==> src/rtl/change_ctrl_if.sv <==
// rtl/change_ctrl_if.sv - coin ejector four-phase req/ack handshake
interface change_ctrl_if;
    logic       eject_req;
    logic [1:0] eject_sel;
    logic       eject_ack;

    modport master (output eject_req, output eject_sel, input eject_ack);
    modport slave  (input eject_req, input eject_sel, output eject_ack);
endinterface

==> src/rtl/change_ctrl.sv <==
// rtl/change_ctrl.sv - coin-return controller, largest coin first over req/ack
module change_ctrl #(
    parameter int PRICE   = 75,
    parameter int W       = 8,
    parameter int TIMEOUT = 255
) (
    input  logic         i_clk,
    input  logic         i_rst,
    input  logic         i_start,
    input  logic [W-1:0] i_total,
    output logic         o_busy,
    output logic         o_done,
    output logic         o_fault,
    output logic [W-1:0] o_change_out,
    output logic [4:0]   o_coin_cnt,
    change_ctrl_if.master ej
);
    localparam int CW = $clog2(TIMEOUT + 1);

    typedef enum logic [2:0] {
        S_IDLE, S_CALC, S_REQ, S_WAIT_REL, S_DONE, S_FAULT
    } state_t;

    state_t        r_state;
    state_t        w_next;
    logic [W-1:0]  r_remaining;
    logic [1:0]    r_sel;
    logic [4:0]    r_coin_cnt;
    logic [CW-1:0] r_tcnt;
    logic          r_armed;
    logic [1:0]    w_coin_sel;
    logic [W-1:0]  w_coin_val;
    logic          w_take_start;

    // start is captured in IDLE and acted on the following cycle
    assign w_take_start = (r_state == S_IDLE) && i_start && !r_armed;

    always_comb begin
        w_coin_sel = 2'b00;
        if (r_remaining >= W'(25))
            w_coin_sel = 2'b11;
        else if (r_remaining >= W'(10))
            w_coin_sel = 2'b10;
        else if (r_remaining >= W'(5))
            w_coin_sel = 2'b01;
    end

    always_comb begin
        w_coin_val = '0;
        case (r_sel)
            2'b01:   w_coin_val = W'(5);
            2'b10:   w_coin_val = W'(10);
            2'b11:   w_coin_val = W'(25);
            default: w_coin_val = '0;
        endcase
    end

    always_comb begin
        w_next = r_state;
        case (r_state)
            S_IDLE:     if (r_armed) w_next = S_CALC;
            S_CALC:     w_next = (w_coin_sel != 2'b00) ? S_REQ : S_DONE;
            S_REQ: begin
                if (ej.eject_ack)
                    w_next = S_WAIT_REL;
                else if (r_tcnt == CW'(TIMEOUT))
                    w_next = S_FAULT;
            end
            S_WAIT_REL: if (!ej.eject_ack) w_next = S_CALC;
            S_DONE:     w_next = S_IDLE;
            S_FAULT:    w_next = S_FAULT;
            default:    w_next = S_IDLE;
        endcase
    end

    always_ff @(posedge i_clk) begin
        if (i_rst) begin
            r_state     <= S_IDLE;
            r_remaining <= '0;
            r_sel       <= 2'b00;
            r_coin_cnt  <= '0;
            r_tcnt      <= '0;
            r_armed     <= 1'b0;
        end else begin
            r_state <= w_next;
            r_armed <= w_take_start;
            if (w_take_start) begin
                r_remaining <= (i_total >= W'(PRICE)) ? (i_total - W'(PRICE)) : i_total;
                r_coin_cnt  <= '0;
            end
            if (r_state == S_CALC) begin
                r_sel  <= w_coin_sel;
                r_tcnt <= '0;
            end
            if (r_state == S_REQ) begin
                if (ej.eject_ack) begin
                    r_remaining <= r_remaining - w_coin_val;
                    if (r_coin_cnt != 5'd31)
                        r_coin_cnt <= r_coin_cnt + 5'd1;
                end else if (r_tcnt != CW'(TIMEOUT)) begin
                    r_tcnt <= r_tcnt + 1'b1;
                end
            end
        end
    end

    assign o_busy       = (r_state != S_IDLE);
    assign o_done       = (r_state == S_DONE);
    assign o_fault      = (r_state == S_FAULT);
    assign o_change_out = r_remaining;
    assign o_coin_cnt   = r_coin_cnt;
    assign ej.eject_req = (r_state == S_REQ);
    assign ej.eject_sel = r_sel;
endmodule

==> src/flat_wrapper.sv <==
// flat-port wrapper written by rule: the top's interface ports become plain ports
module change_ctrl_flat 
#(
    parameter int PRICE   = 75,
    parameter int W       = 8,
    parameter int TIMEOUT = 255
)
  (i_clk, i_rst, i_start, i_total, o_busy, o_done, o_fault, o_change_out, o_coin_cnt, ej_eject_req, ej_eject_sel, ej_eject_ack);
  change_ctrl_if ej_i ();
  input  logic i_clk;
  input  logic i_rst;
  input  logic i_start;
  input  logic [W-1:0] i_total;
  output logic o_busy;
  output logic o_done;
  output logic o_fault;
  output logic [W-1:0] o_change_out;
  output logic [4:0] o_coin_cnt;
  output wire logic [$bits(ej_i.eject_req)-1:0] ej_eject_req;
  output wire logic [$bits(ej_i.eject_sel)-1:0] ej_eject_sel;
  input wire logic [$bits(ej_i.eject_ack)-1:0] ej_eject_ack;
  assign ej_eject_req = ej_i.eject_req;
  assign ej_eject_sel = ej_i.eject_sel;
  assign ej_i.eject_ack = ej_eject_ack;
  change_ctrl #(.PRICE(PRICE), .W(W), .TIMEOUT(TIMEOUT)) u_core (.i_clk(i_clk), .i_rst(i_rst), .i_start(i_start), .i_total(i_total), .o_busy(o_busy), .o_done(o_done), .o_fault(o_fault), .o_change_out(o_change_out), .o_coin_cnt(o_coin_cnt), .ej(ej_i));
endmodule
==> config.mk <==
export PLATFORM = ihp-sg13g2
export DESIGN_NAME = change_ctrl_flat
export DESIGN_NICKNAME = d
export VERILOG_FILES = /design/src/rtl/change_ctrl_if.sv /design/src/rtl/change_ctrl.sv /design/src/flat_wrapper.sv
export SDC_FILE = /design/constraint.sdc
export NUM_CORES = 1
export LEC_CHECK = 0
export ABC_AREA = 1
export BUFFER_PORTS_ARGS = -buffer_cell sg13g2_buf_4
export CORE_ASPECT_RATIO = 1.5
export CORE_MARGIN = 20
export CORE_UTILIZATION = 48
export DETAILED_ROUTE_END_ITERATION = 10
export PLACE_DENSITY_LB_ADDON = 0.08
export SKIP_CTS_REPAIR_TIMING = 1
export SYNTH_ARGS = -nofsm -noshare
export SYNTH_HDL_FRONTEND = slang
export SYNTH_SLANG_ARGS = --single-unit
==> constraint.sdc <==
create_clock -name i_clk -period 2.4 [get_ports i_clk]
set_input_delay 0.36 -clock i_clk [delete_from_list [all_inputs] [get_ports i_clk]]
set_output_delay 0.36 -clock i_clk [all_outputs]
set_load 0.05 [all_outputs]
==> metrics.md, run 1 <==
| Metric | Value |
|---|---|
| Core area | 0.00660 mm² |
| Setup violators final | 0 |
| Layout cell share with drive strength beyond 1 | 21.1% |
| DR WL/cell | 20.0 µm |
| GRT overflow | 0 |
| Worst Max-Slew Pin Slew | 0.488 ns |
| Max rail drop VDD | 2670 µV |
| Final nets | 331 |
| Max_slew headroom | 80.5% |
| Synth top area cells | dfrbpq_1 (40%), a21oi_1 (9.0%), nand2_1 (7.7%), nor3_1 (4.9%), o21ai_1 (4.9%) |
| Pins over their fanout limit | 0 |
| Cell taking the most area after synthesis | dfrbpq_1 |
| Type of the most critical hold path | input pin to flip-flop |
| Hpwl dp | 5.28 mm |
| DR DRC count | 0 |
| Period utilization | 56.9% |
| Final wirelength | 6.36 mm |
| Antenna Cells | 0 |
| CTS tree | done |
| LEAKAGE | 0.173 µW |
| ANT nets after route | 0 |
| Metal3 routed WL | 2.38 mm |
| Part of the power in the clock network | 10.7% |
| Hold Fails Final Rpt | 0 |
| Switching Power | 631 µW |
| Die Span X | 108 µm |
| Largest net degree at the start of global routing | 9 |
| Gate power share | 43.1% |
| Drt first-iter violations | 94 |
| Worst EP arrival | 1.43 ns |
| Number of global-route vias before repair | 1,681 |
| Gpl congestion | 0.493 |
| Fin Setup TNS | 0 ns |
| Ys Warns | 1 |
| Status | completed |
| P_int | 1030 µW |
| GRT Util Overall | 6.16% |
| Power Total | 1670 µW |
| First-pass GRT wire length | 10.2 mm |
| Pwr dens | 413 mW/mm² |
| Clock transition at path regs | 0.05 ns |
| Switching fraction of total power | 37.9% |
| Worst Path Required | 2.47 ns |
| Port-buffer cells | 30 |
| Synth Area per Inst | 13.1 µm² |
| Post-Syn Instances | 253 |
| Max-cap violations | 0 |
| Area Overhead vs Synth | 21.7% |
| Period minus WS final | 1.36 ns |
| Synth Cell Area | 0.00331 mm² |
| Flop pwr share | 46.2% |
| Worst-path maximum fanout | 7 |
| Unrepaired setup endpoints after global routing | false |
| Later-pin clock latency in the skew report | 0.20 ns |
| CTS Buffer Depth | 2 |
| Fin. max-slew vios | 0 |
| Metal4 Wirelength | 225 µm |
| Clk_skew | 0.00440 ns |
| CTS buffer count | 5 |
| CP endpoint kind | flip-flop |
| Setup Slack @ Placement | 0.954 ns |
| Post-synth top flop | dfrbpq_1 |
| Initial Utilization | 50.2% |
| Drt first pass iters | 4 |
| I/O pin total | 31 |
| H-tree lvl count | 2 |
| Setup crit start kind | flip-flop |
| Rows | 26 |
| Initial antenna violation count | 0 |
| Kind of critical path | flip-flop to flip-flop |
| Final worst setup slack | 1.04 ns |
| Vias/cell | 5.51 |
| Fillers | 401 |
| Clock root cell | buf_4 |
| Final Core Density | 61.1% |
| Synth top area share | 39.9% |
| Wl on Metal2 | 3.75 mm |
| Die Y | 142 µm |
| Max Freq | 733 MHz |
| Die ar. | 0.0153 mm² |
| Seq cells post-synth | 27 |
| Well tap count | 0 |
| Synth cell types | 31 |
| Part of the Yosys area used for sequential elements | 39.9% |
| CTS Sinks | 27 |
| Via count | 1,753 |
-- routing by layer --
metal	global-route usage [%]	part of all wire (%)
Metal2	17.4	59
Metal3	8.24	37
Metal5	0	0
Metal4	0	3.5
-- flip-flops by register name, summed over array words and instances (netlist names) --
| register | count |
|---|---|
| u_core.r_state | 3 |
| u_core.r_tcnt | 8 |
| u_core.ej.eject_sel | 2 |
| u_core.o_coin_cnt | 5 |
| u_core.r_armed | 1 |
| u_core.o_change_out | 8 |
-- synthesized netlist by cell type (all sizes together), types with 2 or more instances --
master	n
a221oi	5
a21o	2
inv	38
dfrbpq	27
nor3	21
o21ai	18
nand2	43
a21oi	35
nand3	5
nor2	29
xor2	2
a22oi	3
buf	4
nand2b	5
nor2b	3
xnor2	6
-- cells in the final DEF, fill, tap and decap left out, drive strengths merged, types with 5 or more instances in the layout --
cell type,instances
inv,39
tiehi,27
o21ai,18
nor2,29
nand2b,5
nand3,5
a221oi,5
nand2,43
dfrbpq,27
xnor2,6
nor3,21
a21oi,35
buf,42
-- critical path, cell delays in order, from the launching register on --
cell and delay [ns]:
dfrbpq_1 0.22, inv_2 0.05, nor3_2 0.11, nor2b_1 0.31, buf_1 0.18, inv_1 0.07, a21oi_2 0.10, nor2_2 0.05
and3_1 0.07, nor3_1 0.07
-- per-stage QoR --
step                      std cells  hold WS (ns)  instance area, µm²
after floorplan                 279         0.289                3500
after global placement          312         0.302                3960
after global routing            318         0.306                4030
final                           318         0.316                4030
after CTS                       318         0.311                4030
after detailed placement        312         0.310                3960
-- power by group through the flow --
stage | Combinational [µW] | Sequential (µW) | Clock [µW]
global route | 786 | 778 | 200
floorplan | 435 | 843 | 0
CTS | 721 | 770 | 185
detailed placement | 718 | 779 | 0
global placement | 711 | 779 | 0
finish | 718 | 770 | 177
-- kinds of logic after synthesis --
group	count (synthesis)	synth area share, %
flops	27	39.9
buf+inv	42	7.94
compound gates	63	18.8
other cells	1	0.219
xor+xnor	8	3.51
simple gates	112	29.6
-- final cells by class --
class	count	area, µm²	area share (%)
clock buffer	5	72.6	1.80
clock inverter	1	5.44	0.135
inverter	38	230	5.71
multi-input combinational	183	1720	42.6
sequential	27	1320	32.8
tie	27	196	4.86
timing repair buffer	37	486	12.1
-- worst paths after layout --
check                                        end                            from  slack (ns)  cells past startpoint
hold / removal       u_core.r_tcnt[4]$_SDFF_PP0_                           i_rst        0.32                      2
setup / recovery  u_core.r_state[1]$_SDFFE_PP0P_  u_core.r_state[1]$_SDFFE_PP0P_        1.04                      9
setup reg to reg  u_core.r_state[1]$_SDFFE_PP0P_  u_core.r_state[1]$_SDFFE_PP0P_        1.04                      9
hold reg to reg      u_core.r_tcnt[0]$_SDFF_PP0_     u_core.r_tcnt[0]$_SDFF_PP0_        0.32                      1
No activity file was read; power rests on OpenSTA's default activity.
==> run 2, diff against run 1 <==
- ABC_AREA: 1 -> 0
- clock period: 2.4 -> 1.2 ns (I/O delays scaled with it)
==> run 2 against run 1 <==
  * Via count increased by 19%
  * Flip-flop and latch count unchanged
  * Highest routed layer unchanged
  * Final cell count increased by 13%
  * Largest power group unchanged
==> metrics.md, run 2 <==
| Metric | Value |
|---|---|
| Die Span X | 111 µm (+2.8%) |
| Largest net degree at the start of global routing | 9 (unchanged) |
| Type of the most critical hold path | input pin to flip-flop |
| Post-synth top cells | nor2_1 (31), o21ai_1 (28), a21oi_1 (27), dfrbpq_1 (27), nand2_1 (22) |
| CTS Sinks | 27 (unchanged) |
| Number of global-route vias before repair | 1,974 (+17%) |
| Setup crit start kind | flip-flop |
| FF/Latch Area | 0.00134 mm² (+1.4%) |
| Die Y | 146 µm (+3.2%) |
| Synth cell types | 34 (+9.7%) |
| Max_slew headroom | 91.2% (+11 points) |
| Post-synth top flop | dfrbpq_1 |
| Worst EP arrival | 1.26 ns (-0.17 ns) |
| Port-buffer cells | 30 (unchanged) |
| LEAKAGE | 0.182 µW (+5.6%) |
| Area Overhead vs Synth | 25.8% |
| Later-pin clock latency in the skew report | 0.20 ns (about the same) |
| Path depth of the worst reg2reg path | 7 (-2) |
| Clk_skew | 0.00405 ns (-0.000354 ns) |
| Initial Utilization | 50.2% (about the same) |
| Initial antenna violation count | 0 (unchanged) |
| Hpwl dp | 5.87 mm (+11%) |
| Layout cell share with drive strength beyond 1 | 18.2% (-2.9 points) |
| Dpl cells | 340 (+9.0%) |
| First-pass GRT wire length | 11.6 mm (+14%) |
| DR DRC count | 0 (unchanged) |
| Fin. max-slew vios | 0 (unchanged) |
| Part of the Yosys area used for sequential elements | 36.6% (-3.3 points) |
| Cell with the most instances after synthesis | nor2_1 |
| Worst Max-Slew Pin Slew | 0.220 ns (-0.268 ns) |
| Post-Syn Instances | 263 (+4.0%) |
| Switching fraction of total power | 34.7% (-3.1 points) |
| Worst-path maximum fanout | 6 (-1) |
| GRT Util Overall | 6.36% (+0.20 points) |
| ANT nets after route | 0 (unchanged) |
| Clock transition at path regs | 0.05 ns (about the same) |
| Cell taking the most area after synthesis | dfrbpq_1 |
| Worst Path Required | 1.28 ns (-1.19 ns) |
| Pwr dens | 726 mW/mm² (+76%) |
| Clock root cell | buf_4 |
| Period minus WS final | 1.18 ns (-0.185 ns) |
| Core area | 0.00720 mm² (+9.0%) |
| Sink of the worst hold path | u_core.o_change_out[6]$_SDFF_PP0_ |
| Most frequent cells in the layout | buf_1 (40), buf_4 (37), nor2_1 (31) |
| Fillers | 421 (+5.0%) |
| Commonest non-fill, non-tap cell in the layout | buf_1 |
| Period utilization | 98.3% (+41 points) |
| R2R Setup Slk | 0.02 ns (-1.02 ns) |
| Rows | 27 (+3.8%) |
| Part of the power in the clock network | 11.5% (+0.8 points) |
| Switching Power | 1150 µW (+82%) |
| Ys Warns | 1 (unchanged) |
| CTS buffer count | 5 (unchanged) |
| Max Freq | 848 MHz (+16%) |
| Vias/cell | 5.82 (+5.5%) |
| Multi-input gate area | 0.00205 mm² (+19%) |
| Die ar. | 0.0162 mm² (+6.0%) |
| Synth Cell Area | 0.00361 mm² (+9.0%) |
| Kind of critical path | flip-flop to flip-flop |
| Hold Fails Final Rpt | 0 (unchanged) |
| Max-cap violations | 0 (unchanged) |
| Synth top area cells | dfrbpq_1 (37%), o21ai_1 (7.0%), a21oi_1 (6.8%), nor2_1 (6.2%), nand2_1 (4.4%) |
| P_int | 2150 µW (+110%) |
| CTS Buffer Depth | 2 (unchanged) |
| Final nets | 369 (+11%) |
| Hold Path Depth | 2 (unchanged) |
| Synth top area share | 36.6% (-3.3 points) |
| DR WL/cell | 20.8 µm (+4.0%) |
| CTS tree | done |
| Unrepaired setup endpoints after global routing | true |
| I/O pin total | 31 (unchanged) |
| Antenna Cells | 0 (unchanged) |
| H-tree lvl count | 2 (unchanged) |
| Beginning of the worst hold path | i_rst |
| Status | completed |
| Setup violators final | 0 (unchanged) |
| Drt first pass iters | 4 (unchanged) |
| Pins over their fanout limit | 0 (unchanged) |
| Final wirelength | 7.45 mm (+17%) |
| Synth Area per Inst | 13.7 µm² (+4.9%) |
| Flop pwr share | 45.4% (-0.8 points) |
| Gpl congestion | 0.513 (+4.1%) |
| Well tap count | 0 (unchanged) |
| Via count | 2,082 (+19%) |
| CP endpoint kind | flip-flop |
| Final Core Density | 63.1% (+2.0 points) |
| Worst reg2reg endpoint | u_core.o_change_out[6]$_SDFF_PP0_ |
| Drt first-iter violations | 155 (+65%) |
| Gate power share | 43.1% (about the same) |
| Cell Count, Final, Fillers Out | 358 (+13%) |
| Max rail drop VDD | 9210 µV (+240%) |
| Critical R2R Launch | u_core.ej.eject_sel[0]$_SDFFE_PP0P_ |
| Seq cells post-synth | 27 (unchanged) |
| GRT overflow | 0 (unchanged) |
[run 2: cells by family after synthesis]
group	Yosys count	share of synthesized area, %
XOR/XNOR	5	2.01
flip-flops	27	36.6
other	1	0.201
AO/OA/AOI/OAI	75	20.3
buffers and inverters	28	7.23
AND/OR/NAND/NOR	119	29.6
multiplexers	8	4.02
[run 2: layout make-up]
class / instances / area share (%)
clock buffer: 7 / 1.92
timing repair buffer: 75 / 17.3
sequential: 27 / 29.5
tie: 27 / 4.31
clock inverter: 1 / 0.120
multi-input combinational: 207 / 45.0
inverter: 14 / 1.80
[run 2: worst max path at each step]
stage / start / endpoint / slack, ns / depth (start not counted)
6_report: u_core.ej.eject_sel[0]$_SDFFE_PP0P_ / u_core.o_change_out[6]$_SDFF_PP0_ / 0.02 / 7
5_1_grt: u_core.ej.eject_sel[0]$_SDFFE_PP0P_ / u_core.o_change_out[6]$_SDFF_PP0_ / -0.05 / 6
4_1_cts: u_core.ej.eject_sel[0]$_SDFFE_PP0P_ / u_core.o_change_out[6]$_SDFF_PP0_ / 0.006 / 6
3_5_place_dp: u_core.ej.eject_sel[0]$_SDFFE_PP0P_ / u_core.o_change_out[6]$_SDFF_PP0_ / 0.03 / 6
3_3_place_gp: u_core.r_state[0]$_SDFFE_PP0P_ / u_core.o_change_out[2]$_SDFF_PP0_ / 0.06 / 6
2_1_floorplan: u_core.ej.eject_sel[0]$_SDFFE_PP0P_ / u_core.o_change_out[7]$_SDFF_PP0_ / 0.001 / 7
[run 2: power by group through the flow]
stage / clock, µW / combinational (µW) / sequential [µW]
global route: 431 / 1550 / 1510
CTS: 395 / 1350 / 1490
global placement: 0 / 1330 / 1510
floorplan: 0 / 855 / 1620
finish: 380 / 1420 / 1500
detailed placement: 0 / 1340 / 1510
[run 2: stage by stage]
stage / hold slack, ns / setup WS (ns) / area, µm² / power [µW] / TNS [ns]
detailed placement: 0.308 / 0.0255 / 4340 / 2860 / 0
global placement: 0.314 / 0.0580 / 4340 / 2840 / 0
finish: 0.137 / 0.0201 / 4540 / 3300 / 0
CTS: 0.123 / 0.00593 / 4430 / 3240 / 0
floorplan: 0.292 / 0.00100 / 3830 / 2470 / 0
global route: 0.116 / -0.0466 / 4540 / 3490 / -0.115
[run 2: routing by layer]
metal	global-route usage [%]	routed length, µm	vias to the layer above
Metal5	0	0	-
Metal4	0	368	0
Metal3	8.72	2760	65
Metal2	17.9	4320	907
Metal1	-	-	1110
[run 2: worst max-delay path: stages, from the launching register on]
cell      delay (ns)
dfrbpq_2        0.21
buf_1           0.11
nand3b_1        0.18
nand4_1         0.08
buf_2           0.10
nand4_1         0.15
mux2_1          0.17
a21oi_2         0.06
